### src/rtl/memory_write_mapping_pkg.sv
// memory_write_mapping_pkg: region codes, FSM encoding and address map shared by the load- and store-side mappers
package memory_write_mapping_pkg;
   typedef enum logic [1:0] {RAM = 2'b00, KEYBOARD = 2'b01, ROM = 2'b10, OUTDEV = 2'b11} region_t;
   typedef enum logic [2:0] {IDLE, SETUP, PULSE, HOLD, FINISH} state_t;
   typedef enum logic [1:0] {K_RAM, K_LED, K_KACK, K_FAULT} kind_t;
   localparam logic [15:0] KBD_ADDR     = 16'hFE00;
   localparam logic [15:0] LED_ADDR     = 16'hFE02;
   localparam logic [15:0] KBD_ACK_ADDR = 16'hFE04;
   localparam logic [7:0]  ROM_PAGE     = 8'hFF;
endpackage

### src/rtl/memory_write_mapping_mem_region_decode.sv
// mem_region_decode: combinational virtual address to region code, shared by load and store paths
module mem_region_decode
   import memory_write_mapping_pkg::*;
#(
   parameter logic [15:0] OUT_ADDR_A = LED_ADDR,
   parameter logic [15:0] OUT_ADDR_B = KBD_ACK_ADDR
) (
   input  logic [15:0] addr,
   output region_t     region
);
   // Unclaimed high space (including the FFxx ROM page) decodes as read-only
   always_comb
      region = !addr[15] ? RAM :
               addr == KBD_ADDR ? KEYBOARD :
               (addr == OUT_ADDR_A || addr == OUT_ADDR_B) ? OUTDEV : ROM;
endmodule

### src/rtl/memory_write_mapping.sv
// memory_write_mapping: decodes one CPU store and performs a timed SRAM write, LED/kbd-ack update or fault
module memory_write_mapping
   import memory_write_mapping_pkg::*;
#(
   parameter int          WE_PULSE     = 2,
   parameter logic [15:0] LED_ADDR     = 16'hFE02,
   parameter logic [15:0] KBD_ACK_ADDR = 16'hFE04
) (
   input  logic        clk,
   input  logic        rst,
   input  logic        wrReq,
   input  logic [15:0] virtualAddr,
   input  logic [15:0] wrData,
   output logic        busy,
   output logic        done,
   output logic        wrFault,
   output logic [15:0] ramAddr,
   output logic [15:0] ramDataOut,
   output logic        ramDataOe,
   output logic        ramWe_n,
   output logic [15:0] ledOut,
   output logic        kbdAck
);
   region_t     region;
   kind_t       kind_acc, kind_q, kind_d;
   state_t      state_q, state_d;
   logic [3:0]  cnt_q, cnt_d;
   logic [15:0] ram_addr_q, ram_addr_d, ram_data_q, ram_data_d, led_q, led_d;
   logic        busy_q, busy_d, done_q, done_d, fault_q, fault_d;
   logic        oe_q, oe_d, we_n_q, we_n_d, kack_q, kack_d;
   mem_region_decode #(.OUT_ADDR_A(LED_ADDR), .OUT_ADDR_B(KBD_ACK_ADDR)) u_decode (
      .addr  (virtualAddr),
      .region(region)
   );
   always_comb
      kind_acc = region == RAM ? K_RAM :
                 region == OUTDEV ? (virtualAddr == LED_ADDR ? K_LED : K_KACK) : K_FAULT;
   always_ff @(posedge clk) begin
      if (!rst) begin
         state_q    <= IDLE;
         kind_q     <= K_RAM;
         cnt_q      <= '0;
         ram_addr_q <= '0;
         ram_data_q <= '0;
         led_q      <= '0;
         busy_q     <= 1'b0;
         done_q     <= 1'b0;
         fault_q    <= 1'b0;
         oe_q       <= 1'b0;
         we_n_q     <= 1'b1;
         kack_q     <= 1'b0;
      end else begin
         state_q    <= state_d;
         kind_q     <= kind_d;
         cnt_q      <= cnt_d;
         ram_addr_q <= ram_addr_d;
         ram_data_q <= ram_data_d;
         led_q      <= led_d;
         busy_q     <= busy_d;
         done_q     <= done_d;
         fault_q    <= fault_d;
         oe_q       <= oe_d;
         we_n_q     <= we_n_d;
         kack_q     <= kack_d;
      end
   end
   always_comb begin
      state_d    = state_q;
      kind_d     = kind_q;
      cnt_d      = cnt_q;
      ram_addr_d = ram_addr_q;
      ram_data_d = ram_data_q;
      led_d      = led_q;
      case (state_q)
         IDLE: if (wrReq) begin
            kind_d     = kind_acc;
            state_d    = kind_acc == K_RAM ? SETUP : FINISH;
            ram_addr_d = kind_acc == K_RAM ? {1'b0, virtualAddr[15:1]} : ram_addr_q;
            ram_data_d = kind_acc == K_RAM ? wrData : ram_data_q;
            led_d      = kind_acc == K_LED ? wrData : led_q;
         end
         SETUP: begin
            state_d = PULSE;
            cnt_d   = 4'(WE_PULSE - 1);
         end
         PULSE: begin
            state_d = cnt_q == 4'd0 ? HOLD : PULSE;
            cnt_d   = cnt_q == 4'd0 ? cnt_q : cnt_q - 4'd1;
         end
         HOLD:    state_d = FINISH;
         default: state_d = IDLE;
      endcase
   end
   // Outputs are decoded from the next state so every port comes straight off a flop
   always_comb begin
      oe_d    = state_d == SETUP || state_d == PULSE || state_d == HOLD;
      busy_d  = oe_d || (state_d == FINISH && kind_d != K_RAM);
      done_d  = state_d == FINISH;
      fault_d = done_d && kind_d == K_FAULT;
      kack_d  = done_d && kind_d == K_KACK;
      we_n_d  = state_d != PULSE;
   end
   assign busy       = busy_q;
   assign done       = done_q;
   assign wrFault    = fault_q;
   assign ramAddr    = ram_addr_q;
   assign ramDataOut = ram_data_q;
   assign ramDataOe  = oe_q;
   assign ramWe_n    = we_n_q;
   assign ledOut     = led_q;
   assign kbdAck     = kack_q;
endmodule
### config.mk
export PLATFORM = ihp-sg13g2
export DESIGN_NAME = memory_write_mapping
export DESIGN_NICKNAME = d
export VERILOG_FILES = /design/src/rtl/memory_write_mapping_pkg.sv /design/src/rtl/memory_write_mapping_mem_region_decode.sv /design/src/rtl/memory_write_mapping.sv
export SDC_FILE = /design/constraint.sdc
export NUM_CORES = 1
export LEC_CHECK = 0
export ABC_AREA = 0
export BUFFER_PORTS_ARGS = -buffer_cell sg13g2_buf_1
export CAP_MARGIN = 20
export CORE_UTILIZATION = 40
export DETAILED_ROUTE_END_ITERATION = 16
export MAX_ROUTING_LAYER = Metal4
export PLACE_DENSITY = 0.67
export SYNTH_ARGS = -nofsm -noshare
export SYNTH_HDL_FRONTEND = slang
export SYNTH_SLANG_ARGS = --single-unit
### constraint.sdc
create_clock -name clk -period 1 [get_ports clk]
set_input_delay 0.1 -clock clk [delete_from_list [all_inputs] [get_ports clk]]
set_output_delay 0.1 -clock clk [all_outputs]
set_load 0.02 [all_outputs]
### ihp-sg13g2_excerpts/config.mk
# From ihp-sg13g2/config.mk (excerpt)
# A value set with ?= is a default, which the design's own settings replace.
export DONT_USE_CELLS += \
sg13g2_lgcp_1 \
sg13g2_sighold \
sg13g2_slgcp_1 \
sg13g2_dfrbp_2
export IO_PLACER_V ?= Metal2
export IO_PLACER_H ?= Metal3
export MIN_ROUTING_LAYER    ?= Metal2
export MAX_ROUTING_LAYER    ?= Metal5
### ihp-sg13g2_excerpts/tech.lef
# From ihp-sg13g2/lef/sg13g2_tech.lef (excerpt)
LAYER Metal1
  TYPE ROUTING ;
  DIRECTION HORIZONTAL ;
  PITCH 0.42 ;
  WIDTH 0.16 ;
END Metal1
LAYER Metal2
  TYPE ROUTING ;
  DIRECTION VERTICAL ;
  PITCH 0.48 ;
  WIDTH 0.20 ;
END Metal2
LAYER Metal3
  TYPE ROUTING ;
  DIRECTION HORIZONTAL ;
  PITCH 0.42 ;
  WIDTH 0.20 ;
END Metal3
LAYER Metal4
  TYPE ROUTING ;
  DIRECTION VERTICAL ;
  PITCH 0.48 ;
  WIDTH 0.20 ;
END Metal4
LAYER Metal5
  TYPE ROUTING ;
  DIRECTION HORIZONTAL ;
  PITCH 0.42 ;
  WIDTH 0.20 ;
END Metal5
# From ihp-sg13g2/lef/sg13g2_stdcell.lef (excerpt)
SITE CoreSite
  CLASS CORE ;
  SIZE 0.48 BY 3.78 ;
END CoreSite
### ihp-sg13g2_excerpts/setRC.tcl
# From ihp-sg13g2/setRC.tcl (excerpt)
# kohm/um and pF/um, for estimates until the routed wires are extracted.
set_layer_rc -layer Metal2 -resistance 2.53519E-03 -capacitance 1.69121E-04
set_layer_rc -layer Metal3 -resistance 1.54329E-03 -capacitance 1.82832E-04
set_layer_rc -layer Metal4 -resistance 6.31424E-04 -capacitance 1.66454E-04
set_layer_rc -layer Metal5 -resistance 6.84051E-04 -capacitance 8.57431E-05
set_wire_rc -signal -resistance 2.07259E-03 -capacitance 1.73072E-04
set_wire_rc -clock -resistance 2.48603E-03 -capacitance 1.44812E-04
### ihp-sg13g2_excerpts/cells.lib
/* Parts of the Liberty data used for synthesis and timing (excerpt, values as in the source). It
   holds, for a selection of cell families, the type with the most instances after synthesis (run
   1). It also covers part of the worst setup path after layout (run 1). Delay tables are given for
   some arcs of that path, cut to the rows and columns near its slews and loads. Where several
   tables fit an arc's edges, the slowest sets its delay; tables that set no delay on this path are
   left out. Further tables are examples, with their first few index points only. Everything else is
   left out. */
/* ihp-sg13g2/lib/sg13g2_stdcell_typ_1p20V_25C.lib */
library (sg13g2_stdcell_typ_1p20V_25C) {
  delay_model : table_lookup;
  capacitive_load_unit (1,pf);
  leakage_power_unit : "1pW";
  time_unit : "1ns";
  voltage_unit : "1V";
  nom_temperature : 25;
  nom_voltage : 1.2;
  operating_conditions (sg13g2_stdcell_typ_1p20V_25C) {
    process : 1;
    temperature : 25;
    voltage : 1.2;
  }
  lu_table_template (TIMING_DELAY_7x7ds1) {
    variable_1 : input_net_transition;
    variable_2 : total_output_net_capacitance;
  }
  power_lut_template (passive_POWER_7x1ds1) {
    variable_1 : input_transition_time;
  }
  cell (sg13g2_a21oi_1) {
    area : 9.072;
    cell_leakage_power : 114.477;
    pin (Y) {
      direction : "output";
      function : "!((A1*A2)+B1)";
    }
    pin (A1) {
      direction : "input";
      capacitance : 0.00301392;
    }
    pin (A2) {
      direction : "input";
      capacitance : 0.00304949;
    }
    pin (B1) {
      direction : "input";
      capacitance : 0.00287829;
    }
  }
  cell (sg13g2_and2_1) {
    area : 9.072;
    pin (X) {
      direction : "output";
      function : "(A*B)";
      timing () {
        related_pin : "B";
        timing_sense : positive_unate;
        timing_type : combinational;
        cell_rise (TIMING_DELAY_7x7ds1) {
          index_1 ("0.0186, 0.0966");
          index_2 ("0.001, 0.0234");
          values ( \
            "0.0708644, 0.139707", \
            "0.101782, 0.171414" \
          );
        }
      }
    }
    pin (A) {
      direction : "input";
      capacitance : 0.00254256;
    }
    pin (B) {
      direction : "input";
      capacitance : 0.00253612;
    }
  }
  cell (sg13g2_buf_4) {
    area : 14.5152;
    pin (X) {
      direction : "output";
      function : "A";
      timing () {
        related_pin : "A";
        timing_sense : positive_unate;
        timing_type : combinational;
        cell_fall (TIMING_DELAY_7x7ds1) {
          index_1 ("0.0966, 0.174, 0.3294");
          index_2 ("0.001, 0.0936");
          values ( \
            "0.0998451, 0.165055", \
            "0.124525, 0.191821", \
            "0.159644, 0.231784" \
          );
        }
      }
    }
    pin (A) {
      direction : "input";
      capacitance : 0.00370215;
    }
  }
  cell (sg13g2_dfrbpq_1) {
    area : 48.9888;
    cell_leakage_power : 510.516;
    pin (Q) {
      direction : "output";
      function : "IQ";
    }
    pin (CLK) {
      direction : "input";
      capacitance : 0.00276968;
      internal_power () {
        rise_power (passive_POWER_7x1ds1) {
          index_1 ("0.0186, 0.0966, 0.174");
          values ( \
            "0.0110468, 0.0106605, 0.0106869" \
          );
        }
      }
    }
    pin (D) {
      direction : "input";
      capacitance : 0.00141962;
    }
    pin (RESET_B) {
      direction : "input";
      capacitance : 0.00508666;
    }
    ff (IQ,IQN) {
      clear : "RESET_B'";
      clocked_on : "CLK";
      next_state : "D";
    }
  }
  cell (sg13g2_dfrbpq_2) {
    area : 50.8032;
    pin (Q) {
      direction : "output";
      function : "IQ";
      timing () {
        related_pin : "CLK";
        timing_sense : non_unate;
        timing_type : rising_edge;
        cell_fall (TIMING_DELAY_7x7ds1) {
          index_1 ("0.0186, 0.0966, 0.174");
          index_2 ("0.001, 0.0468, 0.078");
          values ( \
            "0.166796, 0.229169, 0.264228", \
            "0.204373, 0.266674, 0.301771", \
            "0.229688, 0.291984, 0.327085" \
          );
        }
      }
    }
    pin (CLK) {
      direction : "input";
      capacitance : 0.00277906;
    }
    pin (D) {
      direction : "input";
      capacitance : 0.00142328;
    }
    pin (RESET_B) {
      direction : "input";
      capacitance : 0.00513072;
    }
    ff (IQ,IQN) {
      clear : "RESET_B'";
      clocked_on : "CLK";
      next_state : "D";
    }
  }
  cell (sg13g2_mux2_1) {
    area : 18.144;
    pin (X) {
      direction : "output";
      function : "(!S*A0)+(S*A1)";
      timing () {
        related_pin : "S";
        timing_sense : negative_unate;
        timing_type : combinational;
        when : "(A0 * !A1)";
        cell_rise (TIMING_DELAY_7x7ds1) {
          index_1 ("0.0186, 0.0966, 0.174");
          index_2 ("0.001, 0.0234");
          values ( \
            "0.115562, 0.184804", \
            "0.148863, 0.218209", \
            "0.169573, 0.238893" \
          );
        }
      }
    }
    pin (A0) {
      direction : "input";
      capacitance : 0.00278055;
    }
    pin (A1) {
      direction : "input";
      capacitance : 0.00288461;
    }
    pin (S) {
      direction : "input";
      capacitance : 0.00505031;
    }
  }
  cell (sg13g2_nand2_1) {
    area : 7.2576;
    cell_leakage_power : 81.2456;
    pin (Y) {
      direction : "output";
      function : "!(A*B)";
    }
    pin (A) {
      direction : "input";
      capacitance : 0.00288593;
    }
    pin (B) {
      direction : "input";
      capacitance : 0.00297812;
    }
  }
  cell (sg13g2_nand4_1) {
    area : 10.8864;
    pin (Y) {
      direction : "output";
      function : "!(A*B*C*D)";
      timing () {
        related_pin : "A";
        timing_sense : negative_unate;
        timing_type : combinational;
        cell_fall (TIMING_DELAY_7x7ds1) {
          index_1 ("0.0186, 0.0966");
          index_2 ("0.001, 0.0234, 0.039");
          values ( \
            "0.0571422, 0.23621, 0.358715", \
            "0.0832838, 0.269501, 0.392465" \
          );
        }
      }
    }
    pin (A) {
      direction : "input";
      capacitance : 0.00287103;
    }
    pin (B) {
      direction : "input";
      capacitance : 0.00301034;
    }
    pin (C) {
      direction : "input";
      capacitance : 0.00302907;
    }
    pin (D) {
      direction : "input";
      capacitance : 0.00299934;
    }
  }
}
=== Yosys cells after proc, flatten, opt, wreduce, memory -nomap -nowiden ===
Cells that the tools add are included.

* Latch bits: 0
* Bits of input ports: 35
* Register bits: 62
* Output and inout port bits: 54
* Memory bits (read-only): 0
* Memories kept: 0
* Memory bits (writable): 0
* Word-level logic and storage cells: 59

* Multipliers: 0
* Equal/unequal tests: 16
* Reductions and logical operators: 16
* Add/sub/neg operators: 1
* Mux-type cells: 14
* Order comparisons: 0
* Bitwise operators: 0
* Div/mod/pow operators: 0
* Shift-type cells: 0

{| class="wikitable"
|+ Operators with widths
! kind !! number
|-
| 16-bit == test, second input constant || 3
|-
| 2-bit two-way mux || 7
|-
| 3-bit by 2-bit == test with 1-bit output, second input constant || 4
|-
| 3-bit one-hot mux with 4 select lines || 1
|-
| 4-bit one-hot mux with 2 select lines || 1
|-
| 2-bit == test, second input constant || 3
|-
| 3-bit by 1-bit == test with 1-bit output, second input constant || 2
|-
| 3-bit two-way mux || 2
|-
| 3-bit AND reduction || 2
|-
| 2-bit logical NOT || 2
|-
| 4-bit logical NOT || 1
|-
| 1-bit logical OR || 4
|-
| 4-bit two-way mux || 1
|-
| 2-bit nonzero test || 2
|-
| 4-bit by 1-bit subtractor with 4-bit output, second input constant || 1
|-
| 3-bit == test, second input constant || 1
|-
| 1-bit logical AND || 3
|-
| 3-bit logical NOT || 1
|-
| 3-bit by 2-bit inequality test with 1-bit output, second input constant || 1
|-
| 2-bit by 1-bit == test with 1-bit output, second input constant || 1
|-
| 1-bit two-way mux || 2
|-
| 2-bit inequality test, second input constant || 1
|-
| 2-bit AND reduction || 1
|}

=== Longest topological paths before layout ===
Gate-level depths: netlist (run 1).

* Depth after elaboration: 16
* Mapped depth: 8
* Gate-level depth less buffers: 5

=== By module ===
Synthesis (run 1) repeated with hierarchy kept, for this count alone.

* Cell total of the unflattened synthesis: 312
* Area total of the unflattened synthesis: 5390.6 sq um

{| class="wikitable"
|+ Modules (own cells, without submodules)
! module !! times used !! seq. area each (sq um) !! area each (sq um) !! cells each
|-
| memory_write_mapping || 1 || 2988.3 || 5247.2 || 299
|-
| mem_region_decode || 1 || 0.0 || 143.3 || 13
|}

=== Worst setup path before layout (run 1) ===
No wires, ideal clock.

* Path kind: register -> register
* From: register state_q[2]
* To: register led_q[10] (netlist: ledOut[10])
* Stages on the path, launching flop included: 9
* Library setup time: 0.117 ns
* Path buffers: 3
* Slack: -0.227 ns
* Required time: 0.883 ns
* Period minus slack after synthesis: 1.227 ns
* Arrival: 1.110 ns
* Cell sequence: dfrbpq_1 > buf_16 > or2_2 > nor2_2 > nand4_1 > buf_4 > buf_16 > mux2_1 > and2_1

* Word-level cells in the longest chain between the ends: 2

{| class="wikitable"
|+ Ends and longest elaborated chain
! item !! RTL line !! source
|-
| from (decl) || memory_write_mapping.sv:26 || <nowiki>state_t state_q, state_d;</nowiki>
|-
| from (signal assigned) || memory_write_mapping.sv:53 || <nowiki>state_q <= state_d;</nowiki>
|-
| 3-bit logical NOT || memory_write_mapping.sv:74 || <nowiki>case (state_q)</nowiki>
|-
| 3-bit AND reduction (no line) || - ||
|-
| to (signal assigned) || memory_write_mapping.sv:58 || <nowiki>led_q <= led_d;</nowiki>
|-
| to (decl) || memory_write_mapping.sv:28 || <nowiki>logic [15:0] ram_addr_q, ram_addr_d, ram_data_q, ram_data_d, led_q, led_d;</nowiki>
|}

No other way between the ends.
A chain may end at the register's enable or synchronous reset.

=== Final worst setup path (run 1) ===
* From: register state_q[2]
* To: register led_q[13] (netlist: ledOut[13])

The elaborated chain is that of the path after synthesis.

=== Cells and area after synthesis (run 1), for the excerpt's cell types ===
{| class="wikitable"
|+ Cells by type
! library cell !! number !! area (sq um)
|-
| dfrbpq_1 || 61 || 2988.3
|-
| a21oi_1 || 39 || 353.8
|-
| nand2_1 || 37 || 268.5
|-
| and2_1 || 18 || 163.3
|-
| mux2_1 || 16 || 290.3
|-
| nand4_1 || 2 || 21.8
|-
| buf_4 || 1 || 14.5
|-
| types not in the excerpt (23) || 106 || 1021.5
|-
| all cells || 280 || 5122.0
|}

=== Cell delays on the worst setup path of the routed design (run 1) ===
Extracted parasitics: loads include the wires, and delays are computed at the effective capacitance, not at the whole load.

* Path kind: register -> register
* Launch clock arrival: 0.3280 ns

{| class="wikitable"
|+ Arc by arc
! library cell !! pins !! edge in and out !! input wire delay (ns) !! input slew (ns) !! load capacitance (pF) !! arc delay (ns) !! arrival at the output (ns)
|-
| dfrbpq_2 || CLK to Q || rise to fall || 0.0000 || 0.0301 || 0.0078 || 0.1815 || 0.5096
|-
| or2_2 || A to X || fall to fall || 0.0001 || 0.0262 || 0.0170 || 0.1509 || 0.6606
|-
| nor2_2 || B to Y || fall to rise || 0.0002 || 0.0521 || 0.0088 || 0.0658 || 0.7265
|-
| nand4_1 || A to Y || rise to fall || 0.0000 || 0.0576 || 0.0052 || 0.1048 || 0.8314
|-
| buf_4 || A to X || fall to fall || 0.0001 || 0.0993 || 0.0464 || 0.1319 || 0.9634
|-
| buf_16 || A to X || fall to fall || 0.0015 || 0.0506 || 0.0522 || 0.0872 || 1.0520
|-
| mux2_1 || S to X || fall to rise || 0.0013 || 0.0262 || 0.0035 || 0.1264 || 1.1798
|-
| and2_1 || B to X || rise to rise || 0.0000 || 0.0346 || 0.0063 || 0.0936 || 1.2734
|}

* Arrival: 1.2735 ns
* Required time: 1.2114 ns
* Slack: -0.0622 ns

==> out/results.ini, run 1 <==
[pwr]
p_comb_share_pct = 9.4
power_density_nw_per_um2 = 799
ir_worst_vdd_mv = 18.1
pwr-share-clk_pct = 34.2
seqPwrFrac_pct = 56.4
switching_share_pct = 17.3
finalPower_mw = 6.11
p_int_mw = 5.05
p_sw_mw = 1.06
power_leakage_nw = 343

[timing]
finalMaxSlewViolations = 0
clock_skew_ps = 4.34
max_slew_margin_pct = 92.4
worst_slew_pin_slew_ps = 192
timing.final.ws_setup_ps = -62.2
final.setup.tns_ps = -753
drv_fanout = 1
finalSetupViolCount = 18
final_hold_viol_count = 0
rsz0062_at_grt = yes
worst_hold_slack_ps = 22.7
period_needed_ps = 1060
clock.fmax_mhz = 941
finalCritPeriodShare_pct = 106

[drt]
final_antenna_net_count = 0
wl_metal3_um = 4640
route.detailed.drc = 0
dr_wl_metal4_um = 115
routedWlPerCell_um = 20.7
drt-metal2-wl_um = 6110
vias = 2529
drtIter0Drc = 153
totalWireLength_um = 10900
dr.pass1.iters = 4
viasPerCell = 4.83

[critical_path]
startpoint_type = flip-flop
path_class = reg2reg
cp.arrival_ps = 1270
required_ps = 1210
end_kind = flip-flop
crit_path_max_fanout = 8

[place]
place_ws_ps = -224
dp_cells = 464
place_hpwl_um = 8300
io_buffers = 87
finalWeightedCongestion = 0.650
postPlaceCellArea_um2 = 6500

[layout]
layout.cells.non_filler = 524
final_area_um2 = 7640
post-route-util_pct = 61.8
finalNetCount = 546
num_antenna_cells = 0
drive_gt1_share_pct = 12.0
area_delta_synth_final_pct = 49.2

[synthesis]
post_synth_num_cell_types = 30
synthMuxAreaShare_pct = 6.06
synth_top_area_share_pct = 58.3
syn_inst = 280
synth_compound_area_share_pct = 9.53
avgSynthCellArea_um2 = 18.3
yosys.area_share.simple_pct = 20.8
yosys.area.top_type = dfrbpq_1
yosysWarningCount = 1
yosysSeqAreaShare_pct = 58.3
syn_area_um2 = 5120
synth_comb_area_leader = simple AND/OR/NAND/NOR gates
ys_ff_latch = 61
synth.area.top_cells = dfrbpq_1 58%, a21oi_1 6.9%, nand2b_1 6.0%, mux2_1 5.7%, nand2_1 5.2%
synth-main-ff-cell = dfrbpq_1
yosys.area_share.xor_xnor_pct = 0

[grt]
gr-total-overflow = 0
grt_pass1_vias = 2696
grt_max_degree = 17
antenna_found_initial = 0
grt_pass1_wl_um = 17100
grt_usage_pct = 9.82

[floorplanning]
num_tap_cells = 0
initial_core_util_pct = 41.4
die_h_um = 148
die-area_um2 = 22000
io_pins = 89
die_w_um = 148
core_area_um2 = 12400
fp-row-count = 29

[run_status]
violations = fanout limit, setup timing
outcome = complete, but fails checks

[run]
maxCapViolations = 0

[clock_network]
clk_pin_slew_ps = 30
cts_tree = done
cts.sinks = 61
cts_root_buffer = buf_4
htreeDepth = 4
clk_latency_ps = 330
cts_buffer_depth = 2
cts_buffers = 17

[hold_path]
min_path_type = in2reg

==> synth_stat cells, types with 2 or more instances <==
master    number
o21ai_1       12
buf_1         14
buf_16         2
a21oi_1       39
mux2_1        16
nor2_1         9
nand4_1        2
nand2_1       37
and2_1        18
dfrbpq_1      61
nor2b_1        4
nor3_1         6
nand3b_1       2
nand2b_1      34
inv_1          9
==> worst max-delay path, stage by stage (launching register included) <==
cell and delay (ps):
dfrbpq_2 180, or2_2 150, nor2_2 70, nand4_1 100, buf_4 130, buf_16 90
mux2_1 130, and2_1 90
==> cells in the final DEF (no fill, tap or decap), types with 16 or more instances in the layout <==
cell / instances
nand2_1: 34
dlygate4sd3_1: 24
buf_1: 134
buf_8: 25
mux2_1: 16
and2_1: 18
nand2b_1: 33
dfrbpq_1: 60
tiehi: 61
a21oi_1: 30
==> logic make-up after synthesis <==
kind of cell	count (synthesis)
muxes	17
DFF	61
buffers and inverters	26
and+or+nand+nor	121
AOI/OAI and AO/OA	53
other	2
==> power groups by stage <==
| stage | logic (mW) | clock network [mW] | registers [mW] |
|---|---|---|---|
| after global routing | 0.634 | 2.28 | 3.45 |
| after CTS | 0.511 | 2.14 | 3.44 |
| final | 0.575 | 2.09 | 3.44 |
| after floorplan | 0.258 | 0 | 3.52 |
| after detailed placement | 0.462 | 0 | 3.48 |
| after global placement | 0.456 | 0 | 3.47 |
==> layout make-up <==
type,count,area [um2]
clock buffer,29,479
inverter,9,49.0
multi-input combinational,191,1950
clock inverter,3,16.3
timing repair buffer,169,1710
sequential,61,2990
fill,646,4720
tie,62,450
==> flip-flops by register name, summed over array words and instances (netlist names) <==
register    flops
busy            1
cnt_q           4
kbdAck          1
kind_q          2
ledOut         16
ramAddr        15
ramDataOe       1
ramDataOut     16
ramWe_n         1
state_q         3
wrFault         1
==> per-layer routing <==
layer	part of all wire (%)	track usage, %
Metal2	56	18.2
Metal3	43	10.8
Metal4	1.1	0.105
Metal5	0	-
==> path summary, 6_finish.rpt <==
check | start | endpoint | slack, ps | depth (start not counted)
setup / recovery | state_q[2] | ledOut[13] | -60 | 7
setup reg to reg | state_q[2] | ledOut[13] | -60 | 7
hold reg to reg | ramAddr[14] | ramAddr[14] | 270 | 2
hold / removal | virtualAddr[4] | ramAddr[3] | 20 | 4
==> timing repair <==
item,4_1_cts,5_1_grt
hold endpoints to repair,20,4
setup endpoints to repair,47,55
pin swaps,0,7
resized for setup,2,26
hold buffers,20,4
setup buffers,2,2
(Power assumes the default switching activity.)
==> inputs of run 2 (changes only) <==
Settings changed: MAX_ROUTING_LAYER Metal4 to default.
==> run 2 against run 1 <==
Clock skew about the same. Count of clock-buffer cells in the layout is the same. Hold slack worse by 6.6 ps. Critical endpoint unchanged. Highest routed layer unchanged. The run still ends with fanout limit, setup timing unresolved. Combinational power rose by 8.9%. Clock power hardly changed. Worst setup slack got worse by 1.1 ps.
==> out/results.ini, run 2 (synthesis results as in run 1) <==
[critical_path]
path_class = reg2reg  ; unchanged
required_ps = 1210  ; about the same
cp.arrival_ps = 1270  ; about the same
crit_chain = or2_2 > nor2_2 > nand4_1 > buf_4 > buf_16 > mux2_1 > and2_1  ; unchanged
cpPeakStageDelay_ps = 180  ; about the same
r2r_setup_slack_ps = -60  ; about the same
crit_slowest_cell = dfrbpq_2  ; unchanged
reg2reg_depth = 7  ; unchanged
crit_path_max_fanout = 8  ; unchanged
end_kind = flip-flop  ; unchanged
reg2reg_to = ledOut[13]  ; unchanged
cp-startpoint = state_q[2]  ; unchanged
startpoint_type = flip-flop  ; unchanged
r2r-start = state_q[2]  ; unchanged

[timing]
clock.fmax_mhz = 940  ; was 941 MHz
final_hold_viol_count = 0  ; unchanged
period_needed_ps = 1060  ; about the same
finalSetupViolCount = 18  ; unchanged
timing.final.ws_setup_ps = -63.3  ; was -62.2 ps
clock_skew_ps = 4.73  ; was 4.34 ps
finalMaxSlewViolations = 0  ; unchanged
drv_fanout = 1  ; unchanged
rsz0062_at_grt = yes  ; unchanged
worst_hold_slack_ps = 16.1  ; was 22.7 ps
max_slew_margin_pct = 92.4  ; about the same
worst_slew_pin_slew_ps = 190  ; was 192 ps
finalCritPeriodShare_pct = 106  ; about the same

[place]
io_buffers = 87  ; unchanged
place_hpwl_um = 8300  ; unchanged
finalWeightedCongestion = 0.523  ; was 0.650
dp_cells = 464  ; unchanged

[clock_network]
cts.sinks = 61  ; unchanged
clk_pin_slew_ps = 30  ; about the same
cts_buffer_depth = 2  ; unchanged
cts_buffers = 17  ; unchanged
clk_latency_ps = 330  ; about the same
cts_tree = done  ; unchanged
htreeDepth = 4  ; unchanged
cts_root_buffer = buf_4  ; unchanged

[layout]
num_antenna_cells = 0  ; unchanged
fill_cells = 642  ; was 646
drive_gt1_share_pct = 17.2  ; was 12.0%
layout_common_cells = 133 x buf_1, 61 x tiehi, 59 x dfrbpq_1, 33 x nand2b_1, 24 x buf_8  ; was 134 x buf_1, 61 x tiehi, 60 x dfrbpq_1, 34 x nand2_1, 33 x nand2b_1
mostFrequentLayoutCell = buf_1  ; unchanged
post-route-util_pct = 63.1  ; was 61.8%
layout.cells.non_filler = 518  ; was 524
area_delta_synth_final_pct = 52.4  ; was 49.2%
finalNetCount = 540  ; was 546

[pwr]
ir_worst_vdd_mv = 16.7  ; was 18.1 mV
power_leakage_nw = 336  ; was 343 nW
finalPower_mw = 6.15  ; was 6.11 mW
power_density_nw_per_um2 = 788  ; was 799 nW/um2

[grt]
grt_max_degree = 17  ; unchanged
gr-total-overflow = 0  ; unchanged
grt_pass1_wl_um = 17100  ; about the same
antenna_found_initial = 0  ; unchanged
grt_usage_pct = 7.05  ; was 9.82%
grt_pass1_vias = 2677  ; was 2696

[run]
maxCapViolations = 0  ; unchanged

[drt]
drtIter0Drc = 172  ; was 153
totalWireLength_um = 10900  ; about the same
viasPerCell = 4.80  ; was 4.83
routedWlPerCell_um = 21.1  ; was 20.7 um
route.detailed.drc = 0  ; unchanged
final_antenna_net_count = 0  ; unchanged
vias = 2487  ; was 2529
dr.pass1.iters = 4  ; unchanged

[hold_path]
whs_path_depth = 4  ; unchanged
min_from = virtualAddr[13]  ; was virtualAddr[4]
hold_end = ramAddr[12]  ; was ramAddr[3]
min_path_type = in2reg  ; unchanged

[floorplanning]
fp-row-count = 29  ; unchanged
initial_core_util_pct = 41.4  ; unchanged
die-area_um2 = 22000  ; unchanged
core_area_um2 = 12400  ; unchanged
die_h_um = 148  ; unchanged
die_w_um = 148  ; unchanged
io_pins = 89  ; unchanged
num_tap_cells = 0  ; unchanged

[run_status]
outcome = complete, but fails checks  ; unchanged
violations = fanout limit, setup timing  ; unchanged

run 2: cell types whose count changed in the layout (fill, tap and decap cells not counted), sizes merged:
cell,before,now
dlygate4sd3,24,20
buf,174,172
run 2: power breakdown:
group	total [mW]	switching, mW	internal, mW
Combinational	0.626	0.309	0.317
Clock	2.08	0.736	1.35
Sequential	3.45	0.0288	3.42
run 2: critical path: cells and delay by family, from the launching register on:
kind | cells | cell delay [ps]
simple gates | 4 | 420
buf+inv | 2 | 220
flops | 1 | 180
mux | 1 | 130
run 2: worst max path at each step:
stage                 end  slack [ps]  cells after the start
6_report       ledOut[13]         -60                      7
5_1_grt        ledOut[13]        -130                      7
4_1_cts        ledOut[13]         -90                      7
3_5_place_dp   ledOut[13]        -220                      8
3_3_place_gp    ledOut[9]        -180                      8
2_1_floorplan  ledOut[10]        -170                      8
run 2: what timing repair did:
| action | CTS | global route |
|---|---|---|
| hold endpoints to repair | 20 | 0 |
| gates resized for setup | 2 | 61 |
| setup buffers | 2 | 0 |
| pin swaps | 0 | 28 |
| setup endpoints to repair | 47 | 55 |
| hold buffers | 20 | 0 |
run 2: metrics by stage:
stage          setup slack [ps]  TNS, ps  area (um2)
3_5_place_dp               -224    -3990        6500
2_1_floorplan              -174    -3750        5660
3_3_place_gp               -183    -3490        6500
5_1_grt                    -134    -2990        7810
4_1_cts                   -85.9    -2510        7370
6_report                  -63.3     -802        7810
run 2: final cells by class:
| cell class | count | area, um2 | share of cell area, % |
|---|---|---|---|
| tie cells | 62 | 450 | 5.76 |
| flip-flops and latches | 61 | 2990 | 38.3 |
| clock buffers | 29 | 479 | 6.14 |
| multi-input cells | 191 | 2060 | 26.5 |
| inverters | 9 | 49.0 | 0.628 |
| clock inverters | 3 | 16.3 | 0.209 |
| repair buffers | 163 | 1750 | 22.5 |
run 2: metal layers:
| layer | up-vias | wire (um) | GRT usage [%] |
|---|---|---|---|
| Metal5 | - | 0 | 0 |
| Metal4 | 0 | 96 | 0.105 |
| Metal3 | 18 | 4660 | 11.0 |
| Metal2 | 1083 | 6150 | 17.9 |
| Metal1 | 1386 | - | - |
==> inputs of run 3 (changes only) <==
Settings changed: ABC_AREA 0 to 1, PLACE_DENSITY 0.67 to 0.68.
==> run 3 against run 2 <==
The run still ends with fanout limit, setup timing unresolved. Area after synthesis shrank 1.8%. Synthesized cell count grew 7.5%. Clock power shrank 9%. First-iteration DRC count shrank 18%. Hold slack lost 4.5 ps. Sequential share of layout area grew 1.4 points. Die area shrank 1.4%. Largest power group unchanged.
==> out/results.ini, run 3 <==
[floorplanning]
core_area_um2 = 12300  ; was 12400 um2
die_h_um = 147  ; was 148 um
initial_core_util_pct = 41.0  ; was 41.4%
num_tap_cells = 0  ; unchanged
die_w_um = 147  ; was 148 um
io_pins = 89  ; unchanged
die-area_um2 = 21600  ; was 22000 um2
fp-row-count = 29  ; unchanged

[grt]
grt_usage_pct = 7.11  ; was 7.05%
gr-total-overflow = 0  ; unchanged
grt_pass1_vias = 2628  ; was 2677
grt_max_degree = 17  ; unchanged
grt_pass1_wl_um = 17000  ; was 17100 um
antenna_found_initial = 0  ; unchanged

[place]
finalWeightedCongestion = 0.508  ; was 0.523
postPlaceCellArea_um2 = 6470  ; was 6500 um2
io_buffers = 87  ; unchanged
place_hpwl_um = 8220  ; was 8300 um
dp_cells = 487  ; was 464

[synthesis]
yosys.area.top_type = dfrbpq_1  ; unchanged
syn_inst = 301  ; was 280
yosysSeqAreaShare_pct = 59.4  ; was 58.3%
yosysWarningCount = 1  ; unchanged
synth.area.top_cells = dfrbpq_1 59%, o21ai_1 8.5%, a21oi_1 6.5%, nor2_2 5.6%, inv_1 4.5%  ; was dfrbpq_1 58%, a21oi_1 6.9%, nand2b_1 6.0%, mux2_1 5.7%, nand2_1 5.2%
synth-main-ff-cell = dfrbpq_1  ; unchanged
synth_common_cells = 61 x dfrbpq_1, 47 x o21ai_1, 42 x inv_1  ; was 61 x dfrbpq_1, 39 x a21oi_1, 37 x nand2_1
synth_top_area_share_pct = 59.4  ; was 58.3%
avgSynthCellArea_um2 = 16.7  ; was 18.3 um2
ys_ff_latch = 61  ; unchanged
synth_most_common_cell = dfrbpq_1  ; unchanged
post_synth_num_cell_types = 24  ; was 30
syn_area_um2 = 5030  ; was 5120 um2

[drt]
dr.pass1.iters = 4  ; unchanged
routedWlPerCell_um = 20.2  ; was 21.1 um
totalWireLength_um = 10900  ; about the same
route.detailed.drc = 0  ; unchanged
vias = 2548  ; was 2487
drtIter0Drc = 141  ; was 172
final_antenna_net_count = 0  ; unchanged
viasPerCell = 4.73  ; was 4.80

[pwr]
ir_worst_vdd_mv = 15.8  ; was 16.7 mV
p_int_mw = 5.17  ; was 5.08 mW
p_comb_share_pct = 13.6  ; was 10.2%
seqPwrFrac_pct = 56.7  ; was 56.0%
finalPower_mw = 6.39  ; was 6.15 mW
power_density_nw_per_um2 = 848  ; was 788 nW/um2
power_leakage_nw = 340  ; was 336 nW
pwr-share-clk_pct = 29.7  ; was 33.8%
switching_share_pct = 19.1  ; was 17.4%
p_sw_mw = 1.22  ; was 1.07 mW

[timing]
worst_slew_pin_slew_ps = 185  ; was 190 ps
period_needed_ps = 1010  ; was 1060 ps
rsz0062_at_grt = yes  ; unchanged
finalSetupViolCount = 2  ; was 18
clock_skew_ps = 1.78  ; was 4.73 ps
finalCritPeriodShare_pct = 101  ; was 106%
timing.final.ws_setup_ps = -14.8  ; was -63.3 ps
max_slew_margin_pct = 92.6  ; was 92.4%
clock.fmax_mhz = 985  ; was 940 MHz
worst_hold_slack_ps = 11.6  ; was 16.1 ps
final_hold_viol_count = 0  ; unchanged
drv_fanout = 1  ; unchanged
finalMaxSlewViolations = 0  ; unchanged

[run]
maxCapViolations = 0  ; unchanged

[clock_network]
clk_pin_slew_ps = 30  ; about the same
cts.sinks = 61  ; unchanged
clk_latency_ps = 320  ; was 330 ps
htreeDepth = 4  ; unchanged
cts_buffer_depth = 2  ; unchanged
cts_buffers = 17  ; unchanged
cts_tree = done  ; unchanged
cts_root_buffer = buf_4  ; unchanged

[critical_path]
startpoint_type = flip-flop  ; unchanged
cp.arrival_ps = 1210  ; was 1270 ps
crit_end = ramDataOut[6]  ; was ledOut[13]
r2r_setup_slack_ps = -10  ; was -60 ps
end_kind = flip-flop  ; unchanged
cp-startpoint = state_q[0]  ; was state_q[2]
reg2reg_to = ramDataOut[6]  ; was ledOut[13]
required_ps = 1190  ; was 1210 ps
crit_path_max_fanout = 8  ; unchanged
r2r-start = state_q[0]  ; was state_q[2]
reg2reg_depth = 7  ; unchanged
path_class = reg2reg  ; unchanged

[hold_path]
min_path_type = in2reg  ; unchanged

[layout]
post-route-util_pct = 61.4  ; was 63.1%
final_area_um2 = 7530  ; was 7810 um2
mostFrequentLayoutCell = buf_1  ; unchanged
finalNetCount = 573  ; was 540
layout.cells.non_filler = 539  ; was 518
fill_cells = 675  ; was 642
area_delta_synth_final_pct = 49.8  ; was 52.4%
drive_gt1_share_pct = 17.6  ; was 17.2%
num_antenna_cells = 0  ; unchanged
layout_common_cells = 129 x buf_1, 61 x tiehi, 58 x dfrbpq_1, 47 x o21ai_1, 43 x inv_1  ; was 133 x buf_1, 61 x tiehi, 59 x dfrbpq_1, 33 x nand2b_1, 24 x buf_8

[run_status]
outcome = complete, but fails checks  ; unchanged
violations = fanout limit, setup timing  ; unchanged

run 3: worst min path at each step:
stage / slack [ps] / end / depth (start not counted) / startpoint
2_1_floorplan: 200 / ramDataOut[13] / 2 / wrData[13]
3_3_place_gp: 260 / cnt_q[3] / 2 / cnt_q[3]
3_5_place_dp: 270 / ramAddr[14] / 2 / ramAddr[14]
4_1_cts: 0.7 / ramAddr[6] / 4 / virtualAddr[7]
5_1_grt: 2 / ramAddr[12] / 4 / virtualAddr[13]
6_report: 10 / ramAddr[8] / 4 / virtualAddr[9]
run 3: metrics by stage:
step                setup TNS [ps]  worst slack [ps]
finish                       -20.6             -14.8
global route                 -1580             -70.9
CTS                          -8.16             -8.16
detailed placement           -2270              -102
global placement             -1440             -70.5
floorplan                        0              45.6
run 3: metal layers:
metal,vias to the layer above,wire (um),track usage (%)
Metal1,1418,-,-
Metal2,1091,6480,19.0
Metal3,37,4250,10.4
Metal4,2,163,0
Metal5,-,10,0
run 3: worst max-delay path, cell delays in order, from the launching register on:
cell      delay (ps)
dfrbpq_2         200
inv_2             40
o21ai_1          100
and2_2           180
buf_8            110
buf_16            70
o21ai_1           80
a21oi_1          100
run 3: kinds of logic after synthesis:
logic type / synth area share, %
AO/OA/AOI/OAI: 15.0
XOR/XNOR: 0.289
buffers and inverters: 8.37
flip-flops: 59.4
other: 0.289
AND/OR/NAND/NOR: 16.6
run 3: what timing repair did:
item | 4_1_cts | 5_1_grt
endpoints found under the hold margin | 34 | 4
endpoints found under the setup margin | 49 | 51
hold buffers | 18 | 4
pin swaps | 3 | 14
gates resized for setup | 11 | 26
setup buffers | 3 | 7
run 3: cell type report:
type                            count  area [um2]  share of cell area, %
Inverter                           45         254                   3.37
Multi-Input combinational cell    177        1660                   22.0
Timing Repair Buffer              174        1760                   23.4
Tie cell                           62         450                   5.98
Sequential cell                    61        2990                   39.8
Clock inverter                      3        16.3                  0.217
Clock buffer                       17         392                   5.20
run 3: power by group through the flow:
stage	Clock, mW	Sequential, mW	Combinational (mW)
after floorplan	0	3.73	0.287
after global placement	0	3.64	0.686
after detailed placement	0	3.65	0.699
after CTS	1.94	3.62	0.768
after global routing	2.08	3.63	0.953
final	1.90	3.62	0.871
